[config.mk]
export PLATFORM = asap7
export DESIGN_NAME = usr_shift_ctrl
export DESIGN_NICKNAME = d
export VERILOG_FILES = /design/src/rtl/usr_pkg.sv /design/src/rtl/univ_shift_reg.sv /design/src/rtl/usr_shift_ctrl.sv
export SDC_FILE = /design/constraint.sdc
export NUM_CORES = 1
export LEC_CHECK = 0
export CORE_ASPECT_RATIO = 1.1
export CORE_MARGIN = 1
export CORE_UTILIZATION = 61
export CORNER = BC
export DETAILED_ROUTE_END_ITERATION = 8
export DONT_BUFFER_PORTS = 1
export MAX_ROUTING_LAYER = M5
export PLACE_DENSITY = 0.77
export SLEW_MARGIN = 15
export SYNTH_ARGS = -nofsm -noshare
export SYNTH_HDL_FRONTEND = slang
export SYNTH_SLANG_ARGS = --single-unit
[constraint.sdc]
# times in ps, capacitances in fF
create_clock -name clk -period 176 [get_ports clk]
set_input_delay 8.8 -clock clk [delete_from_list [all_inputs] [get_ports clk]]
set_output_delay 8.8 -clock clk [all_outputs]
set_load 1 [all_outputs]
[src/rtl/usr_pkg.sv]
// ============================================================================
// Module  : usr_pkg
// Purpose : Shared command encodings and FSM state type for usr_shift_ctrl.
// Rev     : 1.0
// ============================================================================
`default_nettype none

package usr_pkg;

  localparam logic [1:0] SEL_HOLD = 2'b00;
  localparam logic [1:0] SEL_SHR  = 2'b01;
  localparam logic [1:0] SEL_SHL  = 2'b10;
  localparam logic [1:0] SEL_LOAD = 2'b11;

  typedef enum logic [1:0] {
    ST_IDLE  = 2'b00,
    ST_LOAD  = 2'b01,
    ST_SHIFT = 2'b10,
    ST_DONE  = 2'b11
  } state_e;

  // Shift command for the latched direction (0 = right, 1 = left).
  function automatic logic [1:0] shift_sel(input logic dir);
    return dir ? SEL_SHL : SEL_SHR;
  endfunction

endpackage

`default_nettype wire

[src/rtl/univ_shift_reg.sv]
// ============================================================================
// Module  : univ_shift_reg
// Purpose : WIDTH-bit universal shift register (hold / SHR / SHL / load).
// Rev     : 1.0
// ============================================================================
`default_nettype none

module univ_shift_reg
  import usr_pkg::*;
#(
  parameter int WIDTH = 4
) (
  input  logic             clk,
  input  logic             rst_n,
  input  logic [1:0]       sel,
  input  logic [WIDTH-1:0] din,
  input  logic             ser_in,
  output logic [WIDTH-1:0] q
);

  logic [WIDTH-1:0] q_q;
  logic [WIDTH-1:0] q_d;

  always_comb begin
    q_d = q_q;
    unique case (sel)
      SEL_SHR:  q_d = {ser_in, q_q[WIDTH-1:1]};
      SEL_SHL:  q_d = {q_q[WIDTH-2:0], ser_in};
      SEL_LOAD: q_d = din;
      default:  q_d = q_q;
    endcase
  end

  always_ff @(posedge clk or negedge rst_n) begin
    if (!rst_n) begin
      q_q <= '0;
    end else begin
      q_q <= q_d;
    end
  end

  assign q = q_q;

endmodule

`default_nettype wire

[src/rtl/usr_shift_ctrl.sv]
// ============================================================================
// Module  : usr_shift_ctrl
// Purpose : Load-and-shift job sequencer driving a universal shift register.
// Rev     : 1.0
// ============================================================================
`default_nettype none

module usr_shift_ctrl
  import usr_pkg::*;
#(
  parameter int WIDTH = 4,
  parameter int CNT_W = 3
) (
  input  logic             clk,
  input  logic             rst_n,
  input  logic             start,
  input  logic             dir,
  input  logic [CNT_W-1:0] count,
  input  logic [WIDTH-1:0] din,
  input  logic             ser_in,
  output logic             ready,
  output logic             busy,
  output logic             done,
  output logic [1:0]       sel,
  output logic [WIDTH-1:0] q,
  output logic             ser_out
);

  state_e           state_q, state_d;
  logic             dir_q, dir_d;
  logic [CNT_W-1:0] cnt_q, cnt_d;
  logic [CNT_W-1:0] rem_q, rem_d;
  logic [WIDTH-1:0] din_q, din_d;

  always_ff @(posedge clk or negedge rst_n) begin
    if (!rst_n) begin
      state_q <= ST_IDLE;
      dir_q   <= 1'b0;
      cnt_q   <= '0;
      rem_q   <= '0;
      din_q   <= '0;
    end else begin
      state_q <= state_d;
      dir_q   <= dir_d;
      cnt_q   <= cnt_d;
      rem_q   <= rem_d;
      din_q   <= din_d;
    end
  end

  // Job fields are captured only on acceptance, so input changes while busy are inert.
  always_comb begin
    state_d = state_q;
    dir_d   = dir_q;
    cnt_d   = cnt_q;
    rem_d   = rem_q;
    din_d   = din_q;
    sel     = SEL_HOLD;
    ready   = 1'b0;
    busy    = 1'b0;
    done    = 1'b0;
    unique case (state_q)
      ST_IDLE: begin
        ready = 1'b1;
        if (start) begin
          dir_d   = dir;
          cnt_d   = count;
          din_d   = din;
          state_d = ST_LOAD;
        end
      end
      ST_LOAD: begin
        sel     = SEL_LOAD;
        busy    = 1'b1;
        rem_d   = cnt_q;
        state_d = (cnt_q != '0) ? ST_SHIFT : ST_DONE;
      end
      ST_SHIFT: begin
        sel   = shift_sel(dir_q);
        busy  = 1'b1;
        rem_d = rem_q - 1'b1;
        if (rem_q == CNT_W'(1)) begin
          state_d = ST_DONE;
        end
      end
      ST_DONE: begin
        done    = 1'b1;
        state_d = ST_IDLE;
      end
      default: state_d = ST_IDLE;
    endcase
  end

  univ_shift_reg #(
    .WIDTH (WIDTH)
  ) u_reg (
    .clk    (clk),
    .rst_n  (rst_n),
    .sel    (sel),
    .din    (din_q),
    .ser_in (ser_in),
    .q      (q)
  );

  assign ser_out = dir_q ? q[WIDTH-1] : q[0];

endmodule

`default_nettype wire
==> results.yml, run 1 <==
floorplan:
  core-area_sq_um: 22.3
  ioPinCount: 22
  fp.dieH_microns: 7.09
  initial_core_util: 0.644
  die_w_microns: 6.63
  row_count: 18
  die_area_sq_um: 47.0
global_routing:
  grt_pass1_wl_microns: 426
  grt_start_max_net_pins: 18
  grt_pass1_vias: 972
  grt-ovfl-total: 0
  grt_usage: 0.0930
clock_network:
  clk_pin_slew_ps: 21
  cts_buffers: 3
  cts_max_level: 1
  cts_root_buf: "BUFx2"
  cts_tree: "done"
  clkLatencyLatePin_ps: 32
  post-cts-setup-buffer-count: 0
  clock_path_buffers: 2
  clock-sinks: 17
yosys:
  yosys.area_share.simple: 0.193
  ys_top_cells_by_count: "17 x DFFASRHQNx1, 14 x AO21x1, 11 x NOR2x1"
  synth_fa_ha_area_frac: 0
  syn_area_per_cell_sq_um: 0.148
  synth_flop_cell: "DFFASRHQNx1"
  ys_seq_area_frac: 0.449
  synth-compound-area-share: 0.228
  synth-xor-area-share: 0.0234
  yosysTopAreaCellShare: 0.449
  synth_comb_area_leader: "compound AO/OA/AOI/OAI gates"
  post-synth-top-count-cell: "DFFASRHQNx1"
  synth_area_sq_um: 14.4
  synth.distinct_cells: 23
  synth_seq_cells: 17
  synth_area_leaders: "DFFASRHQNx1 45%, AO21x1 8.5%, NOR2x1 6.7%"
  synth_cells: 97
  synthArstFlopShare: 1.00
  synth_warnings: 1
  yosysTopAreaCell: "DFFASRHQNx1"
worst_setup_path:
  cp.required_ps: 167
  cp_slowest_cell: "DFFASRHQNx1"
  reg2reg_depth: 5
  worstPathArrival_ps: 161
  crit_chain: "BUFx3 -> INVx2 -> AND2x2 -> AO21x1"
  r2r_start: "state_q[0]"
  startpoint_type: "flip-flop"
  path_max_fanout: 15
  endpoint_kind: "output pin"
  path_buf_inv: 2
  critical_path_class: "flip-flop to output pin"
  r2r_slack_ps: 22
  r2r-end: "din_q[2]"
  cpPeakStageDelay_ps: 48
  cpLargestDelayFamily: "flip-flops"
timing:
  final_max_slew_viol_count: 0
  fin_setup_tns_ps: 0
  fmax_mhz: 5890
  whs_ps: 0.766
  finalSetupViolCount: 0
  rsz0062_at_grt: "false"
  period_minus_slack_ps: 170
  clock_skew_ps: 2.01
  tightest_slew_ps: 69.0
  finalCritPeriodShare: 0.965
  finalHoldViolCount: 0
  slew_headroom: 0.784
worst_hold_path:
  hold_path_class: "input port to flip-flop"
  hold_path_startpoint: "din[1]"
  min_path_cells: 3
  hold_end: "din_q[1]"
pwr:
  power.total_mw: 0.927
  p_comb_frac: 0.547
  swShare: 0.399
  share_seq_of_total_power: 0.373
  power.internal_mw: 0.557
  p_leak_nw: 7.93
  cellPowerDensity_nw_per_um2: 51900
  clkPwrFrac: 0.081
  vdd_drop_max_mv: 16.2
  p_switching_mw: 0.370
routing:
  wl_per_cell_microns: 1.43
  wirelength_microns: 256
  drc: 0
  viasPerCell: 5.74
  dr.pass1.iters: 2
  vias: 1027
  antenna_left: 0
  drt_iter0_drc: 31
placement:
  place_hpwl_microns: 167
  place_area_sq_um: 15.5
  gp_congestion: 0.542
  port_buffers: 0
cells_and_area:
  n_fill_cell: 97
  syn2layout_area_growth_pct: 24.4
  diodes: 0
  multi_input_area_sq_um: 6.39
  stdcell_area_sq_um: 17.9
  nNetsFinal: 156
  register_area_sq_um: 6.44
  drive_gt1_frac: 0.378
run_status:
  run_status: "completed"
flow_run:
  drv_cap: 0
cell type report:
type | count | area share
inverter | 12 | 0.0310
clock buffer | 4 | 0.0163
timing repair buffer | 32 | 0.134
sequential | 17 | 0.361
tie | 17 | 0.0416
multi-input combinational | 61 | 0.358
tap | 36 | 0.0588
flip-flops by register name, indices dropped and copies added, names as in the netlist:
register  cells
rem_q         3
state_q       2
dir_q         1
cnt_q         3
u_reg.q       4
din_q         4
what timing repair did:
item | 4_1_cts | 5_1_grt
endpoints found under the hold margin | 28 | 0
gates resized for setup | 0 | 0
hold buffers | 28 | 0
worst reg2reg max path, stage delays in order (launching register included):
cell and delay [ps]:
DFFASRHQNx1 56, AND3x1 24, BUFx3 27, NOR2x1 13, AO21x2 20, BUFx2 14
cell families (layout without fill, tap and decap cells):
| family | after synthesis | count (layout) |
|---|---|---|
| other | 1 | 17 |
| xor gates and xnor gates | 2 | 2 |
| DFF | 17 | 17 |
| and+or+nand+nor | 31 | 31 |
| buffers and inverters | 18 | 48 |
| AOI/OAI and AO/OA | 28 | 28 |
per-stage QoR:
step,std cells,util,setup WS [ps]
6_report,179,0.801,6.18
5_1_grt,179,0.801,1.23
4_1_cts,179,0.801,6.33
3_5_place_dp,147,0.696,34.9
3_3_place_gp,147,0.696,36.9
2_1_floorplan,113,-,39.6
cells in the final DEF, fill, tap and decap left out, types with 3 or more instances in the layout:
cell,synthesis,routed
AND2x2,7,7
AND3x1,4,4
AO21x1,14,14
AOI221x1,4,4
BUFx2,0,32
BUFx3,1,4
DFFASRHQNx1,17,17
INVx1,10,10
NAND2x1,5,5
NOR2x1,11,11
OA21x2,3,3
TIEHIx1,1,17
power by group through the flow:
stage / clock network [mW] / registers, mW / logic [mW]
after floorplan: 0 / 0.326 / 0.463
after global placement: 0 / 0.348 / 0.436
after detailed placement: 0 / 0.350 / 0.441
after CTS: 0.0748 / 0.345 / 0.501
after global routing: 0.0781 / 0.351 / 0.527
final: 0.0748 / 0.346 / 0.507
per-layer routing:
metal | GRT usage | wire, microns
M3 | 0.132 | 116
M5 | 0.0256 | 9
M7 | - | 0
M2 | 0.164 | 93
M6 | - | 0
M4 | 0.0313 | 36
how the worst max path moves through the flow:
stage,to,cells after the start,from,slack [ps]
2_1_floorplan,rem_q[2],4,state_q[1],40
3_3_place_gp,rem_q[2],4,state_q[1],37
3_5_place_dp,rem_q[2],4,state_q[1],35
4_1_cts,sel[0],4,state_q[1],6
5_1_grt,sel[0],4,state_q[1],1
6_report,sel[0],4,state_q[1],6
(Power assumes the default switching activity.)
==> run 2, diff against run 1 <==
--- a/config.mk
+++ b/config.mk
@@ -5,9 +5,11 @@
 export SDC_FILE = /design/constraint.sdc
 export NUM_CORES = 1
 export LEC_CHECK = 0
+export CELL_PAD_IN_SITES_DETAIL_PLACEMENT = 1
+export CELL_PAD_IN_SITES_GLOBAL_PLACEMENT = 1
 export CORE_ASPECT_RATIO = 1.1
 export CORE_MARGIN = 1
-export CORE_UTILIZATION = 61
+export CORE_UTILIZATION = 49
 export CORNER = BC
 export DETAILED_ROUTE_END_ITERATION = 8
 export DONT_BUFFER_PORTS = 1
==> results.yml, run 2 (synthesized netlist as in run 1, its figures left out) <==
timing:
  rsz0062_at_grt: "false"
  final_max_slew_viol_count: 0
  finalSetupViolCount: 0
  fmax_mhz: 5870
  period_minus_slack_ps: 170
  finalCritPeriodShare: 0.967
  finalHoldViolCount: 0
  slew_headroom: 0.786
  fin_setup_tns_ps: 0
  clock_skew_ps: 2.23
  tightest_slew_ps: 68.4
pwr:
  clkPwrFrac: 0.080
  swShare: 0.404
  p_leak_nw: 8.44
  cellPowerDensity_nw_per_um2: 52600
  p_switching_mw: 0.393
  vdd_drop_max_mv: 18.1
  share_seq_of_total_power: 0.357
  power.total_mw: 0.973
  p_comb_frac: 0.563
  power.internal_mw: 0.580
floorplan:
  fp.dieH_microns: 7.68
  core-area_sq_um: 27.7
  die_w_microns: 7.16
  die_area_sq_um: 55.0
  row_count: 20
  ioPinCount: 22
  initial_core_util: 0.518
clock_network:
  clkLatencyLatePin_ps: 34
  cts_root_buf: "BUFx2"
  clock_path_buffers: 2
  clock-sinks: 17
  cts_max_level: 1
  cts_tree: "done"
  cts_buffers: 3
  clk_pin_slew_ps: 22
routing:
  viasPerCell: 5.99
  dr.pass1.iters: 4
  antenna_left: 0
  wl_m3_microns: 163
  vias: 1121
  wl_per_cell_microns: 1.80
  wirelength_microns: 336
  drt_iter0_drc: 53
  wl_m2_microns: 124
  drc: 0
  wl_m4_microns: 34
worst_setup_path:
  startpoint_type: "flip-flop"
  crit_cells: 5
  worstPathArrival_ps: 161
  path_max_fanout: 15
  reg2reg_depth: 5
  cp_slowest_cell: "DFFASRHQNx1"
  r2r-end: "din_q[1]"
  r2r_start: "state_q[0]"
  cpLargestDelayFamily: "buffers and inverters"
  endpoint_kind: "output pin"
  path_buf_inv: 3
  cp.required_ps: 167
  cpPeakStageDelay_ps: 45
  r2r_slack_ps: 15
  crit_top_cell: "BUFx6f"
  crit_chain: "BUFx6f -> BUFx6f -> INVx2 -> AND2x4 -> AO21x1"
  critical_path_class: "flip-flop to output pin"
cells_and_area:
  nNetsFinal: 160
  final_cell_mix: "34 x BUFx2, 17 x DFFASRHQNx1, 17 x TIEHIx1"
  diodes: 0
  syn2layout_area_growth_pct: 28.6
  mostFrequentLayoutCell: "BUFx2"
  post-route-util: 0.667
  drive_gt1_frac: 0.395
placement:
  place_hpwl_microns: 187
  gp_congestion: 0.525
  port_buffers: 0
flow_run:
  drv_cap: 0
run_status:
  run_status: "completed"
global_routing:
  grt_start_max_net_pins: 18
  grt-ovfl-total: 0
  grt_pass1_wl_microns: 544
  grt_pass1_vias: 1070
  grt_usage: 0.108
worst_hold_path:
  hold_path_class: "input port to async pin"
run 2: changes by cell type in the layout (fill, tap and decap cells not counted), sizes merged:
cell / delta
BUF: +4
run 2: what timing repair did:
item	4_1_cts	5_1_grt
hold buffers	30	0
endpoints found under the hold margin	28	0
resized for setup	0	1
gates cloned	0	0
setup buffers	1	2
endpoints found under the setup margin	2	2
run 2: final cells by class:
class	count	area, sq um
Clock buffer	4	0.292
Timing Repair Buffer	36	2.83
Tie cell	17	0.744
Inverter	12	0.554
Multi-Input combinational cell	61	6.44
Sequential cell	17	6.44
Fill cell	226	9.23
Tap cell	40	1.17
run 2: layer usage:
metal | vias up | share of wire | track usage
M1 | 407 | - | -
M2 | 622 | 0.37 | 0.182
M3 | 80 | 0.49 | 0.162
M4 | 12 | 0.10 | 0.0255
M5 | 0 | 0.039 | 0.0372
M6 | 0 | 0 | -
M7 | - | 0 | -
run 2: through the flow:
step	instance area, sq um	cells	setup slack [ps]	hold slack, ps
5_1_grt	18.5	187	0.125	0.725
4_1_cts	18.2	185	0.650	1.70
3_5_place_dp	15.6	150	23.2	-7.71
2_1_floorplan	15.1	113	39.6	-8.10
6_report	18.5	187	5.75	1.16
3_3_place_gp	15.6	150	25.1	-7.78
run 2: worst max-delay path by stage:
stage / from / to / slack [ps]
detailed placement: state_q[1] / rem_q[2] / 23
global placement: state_q[1] / rem_q[2] / 25
floorplan: state_q[1] / rem_q[2] / 40
finish: state_q[1] / sel[1] / 6
global route: state_q[1] / sel[1] / 0.1
CTS: state_q[0] / sel[1] / 0.7
run 2: power groups by stage:
stage	clock (mW)	combinational [mW]	sequential (mW)
2_1_floorplan	0	0.463	0.326
3_3_place_gp	0	0.427	0.359
3_5_place_dp	0	0.435	0.361
4_1_cts	0.0764	0.517	0.348
5_1_grt	0.0835	0.572	0.353
6_report	0.0780	0.547	0.347
run 2: tightest hold or removal path: cells and delay by family:
kind | cells | cell delay, ps
buffers and inverters | 3 | 51
==> run 3, diff against run 2 <==
--- a/config.mk
+++ b/config.mk
@@ -13,6 +13,7 @@
 export CORNER = BC
 export DETAILED_ROUTE_END_ITERATION = 8
 export DONT_BUFFER_PORTS = 1
+export GPL_TIMING_DRIVEN = 0
 export MAX_ROUTING_LAYER = M5
 export PLACE_DENSITY = 0.77
 export SLEW_MARGIN = 15
==> results.yml, run 3 (synthesized netlist as in run 1, its figures left out) <==
worst_setup_path:
  path_buf_inv: 2
  cpPeakStageDelay_ps: 52
  reg2reg_depth: 6
  startpoint_type: "flip-flop"
  path_max_fanout: 10
  cp.required_ps: 167
  crit_cells: 4
  cpLargestDelayFamily: "flip-flops"
  cp_slowest_cell: "DFFASRHQNx1"
  endpoint_kind: "output pin"
  critical_path_class: "flip-flop to output pin"
  r2r_slack_ps: 24
  crit_top_cell: "BUFx6f"
  r2r_start: "state_q[1]"
  crit_chain: "BUFx6f -> BUFx6f -> AND2x2 -> AO21x1"
  r2r-end: "din_q[2]"
  worstPathArrival_ps: 162
cells_and_area:
  diodes: 0
  fin_cells: 188
  register_area_sq_um: 6.44
  syn2layout_area_growth_pct: 30.9
  final_cell_mix: "34 x BUFx2, 17 x DFFASRHQNx1, 17 x TIEHIx1"
  drive_gt1_frac: 0.399
  multi_input_area_sq_um: 6.39
  nNetsFinal: 161
  mostFrequentLayoutCell: "BUFx2"
  n_fill_cell: 237
clock_network:
  clock-sinks: 17
  clk_pin_slew_ps: 22
  cts_max_level: 1
  ctsResizeCount: 0
  cts_tree: "done"
  clock_path_buffers: 2
  cts_root_buf: "BUFx2"
  clkLatencyLatePin_ps: 33
  cts_buffers: 3
worst_hold_path:
  hold_end: "u_reg.q[0]"
  hold_path_startpoint: "ser_in"
  hold_path_class: "input port to flip-flop"
  min_path_cells: 4
placement:
  preCtsSetupSlack_ps: 35.4
  dp.cells: 153
  place_hpwl_microns: 186
  port_buffers: 0
  gp_congestion: 0.544
routing:
  wl_m2_microns: 115
  vias: 1097
  viasPerCell: 5.84
  wirelength_microns: 308
  wl_per_cell_microns: 1.64
  dr.pass1.iters: 2
  wl_m3_microns: 152
  antenna_left: 0
  drt_iter0_drc: 35
  drc: 0
  wl_m4_microns: 31
timing:
  finalHoldViolCount: 0
  setup_slack_ps: 5.10
  slew_headroom: 0.827
  final_max_slew_viol_count: 0
  clock_skew_ps: 2.04
  finalCritPeriodShare: 0.971
  period_minus_slack_ps: 171
  fmax_mhz: 5850
  rsz0062_at_grt: "false"
  tightest_slew_ps: 55.4
  fin_setup_tns_ps: 0
  finalSetupViolCount: 0
floorplan:
  core-area_sq_um: 27.7
  fp.dieH_microns: 7.68
  initial_core_util: 0.518
  row_count: 20
  ioPinCount: 22
  die_w_microns: 7.16
  die_area_sq_um: 55.0
pwr:
  cellPowerDensity_nw_per_um2: 52300
  vdd_drop_max_mv: 21.1
  p_leak_nw: 8.76
flow_run:
  drv_cap: 0
global_routing:
  grt-ovfl-total: 0
  grt_pass1_wl_microns: 510
  grt_start_max_net_pins: 18
  grt_pass1_vias: 1066
  grt_usage: 0.0977
run_status:
  run_status: "completed"
[run 3: cell types whose count changed in the layout (fill, tap and decap cells not counted)]
cell / change
AND2x2: +1
BUFx3: -2
AND2x4: -1
BUFx12f: +1
BUFx6f: +2
[run 3: how the worst max path moves through the flow]
stage                    end  startpoint  slack [ps]
floorplan           rem_q[2]  state_q[1]          40
finish                sel[1]  state_q[1]           5
global route          sel[1]  state_q[1]           1
global placement    rem_q[2]  state_q[1]          35
CTS                   sel[1]  state_q[1]           2
detailed placement  rem_q[2]  state_q[1]          35
[run 3: cell type report]
class                           count  area share
Tap cell                           40      0.0621
Tie cell                           17      0.0396
Multi-Input combinational cell     61       0.340
Inverter                           12      0.0295
Clock buffer                        4      0.0155
Sequential cell                    17       0.343
Buffer                              6      0.0497
Timing Repair Buffer               31       0.121
[run 3: report_power, final]
part	total (mW)	internal (mW)	switching, mW
clock network	0.0765	0.0304	0.0462
logic	0.574	0.309	0.265
registers	0.333	0.256	0.0776
[run 3: routing by layer]
| metal | global-route usage | vias to the layer above | share of wire |
|---|---|---|---|
| M1 | - | 409 | - |
| M2 | 0.169 | 601 | 0.37 |
| M3 | 0.149 | 75 | 0.49 |
| M4 | 0.0262 | 12 | 0.10 |
| M5 | 0.0225 | 0 | 0.029 |
| M6 | - | 0 | 0 |
| M7 | - | - | 0 |
[run 3: through the flow]
step                total power, mW  utilization  area, sq um  hold slack (ps)
floorplan                     0.789            -         15.1            -8.10
global placement              0.829        0.586         16.2            -7.79
detailed placement            0.835        0.586         16.2            -7.71
CTS                           0.970        0.675         18.7             1.66
global route                   1.02        0.678         18.8             2.61
finish                        0.984        0.678         18.8             1.62
[run 3: worst min-delay path: cells and delay by family]
family | cells | cell delay (ps)
AO/OA/AOI/OAI | 2 | 21
buffers and inverters | 1 | 12
AND/OR/NAND/NOR | 1 | 6
[run 3: what timing repair did]
action | 4_1_cts | 5_1_grt
setup buffers | 0 | 1
setup endpoints to repair | 0 | 2
hold buffers | 30 | 0
hold endpoints to repair | 28 | 0
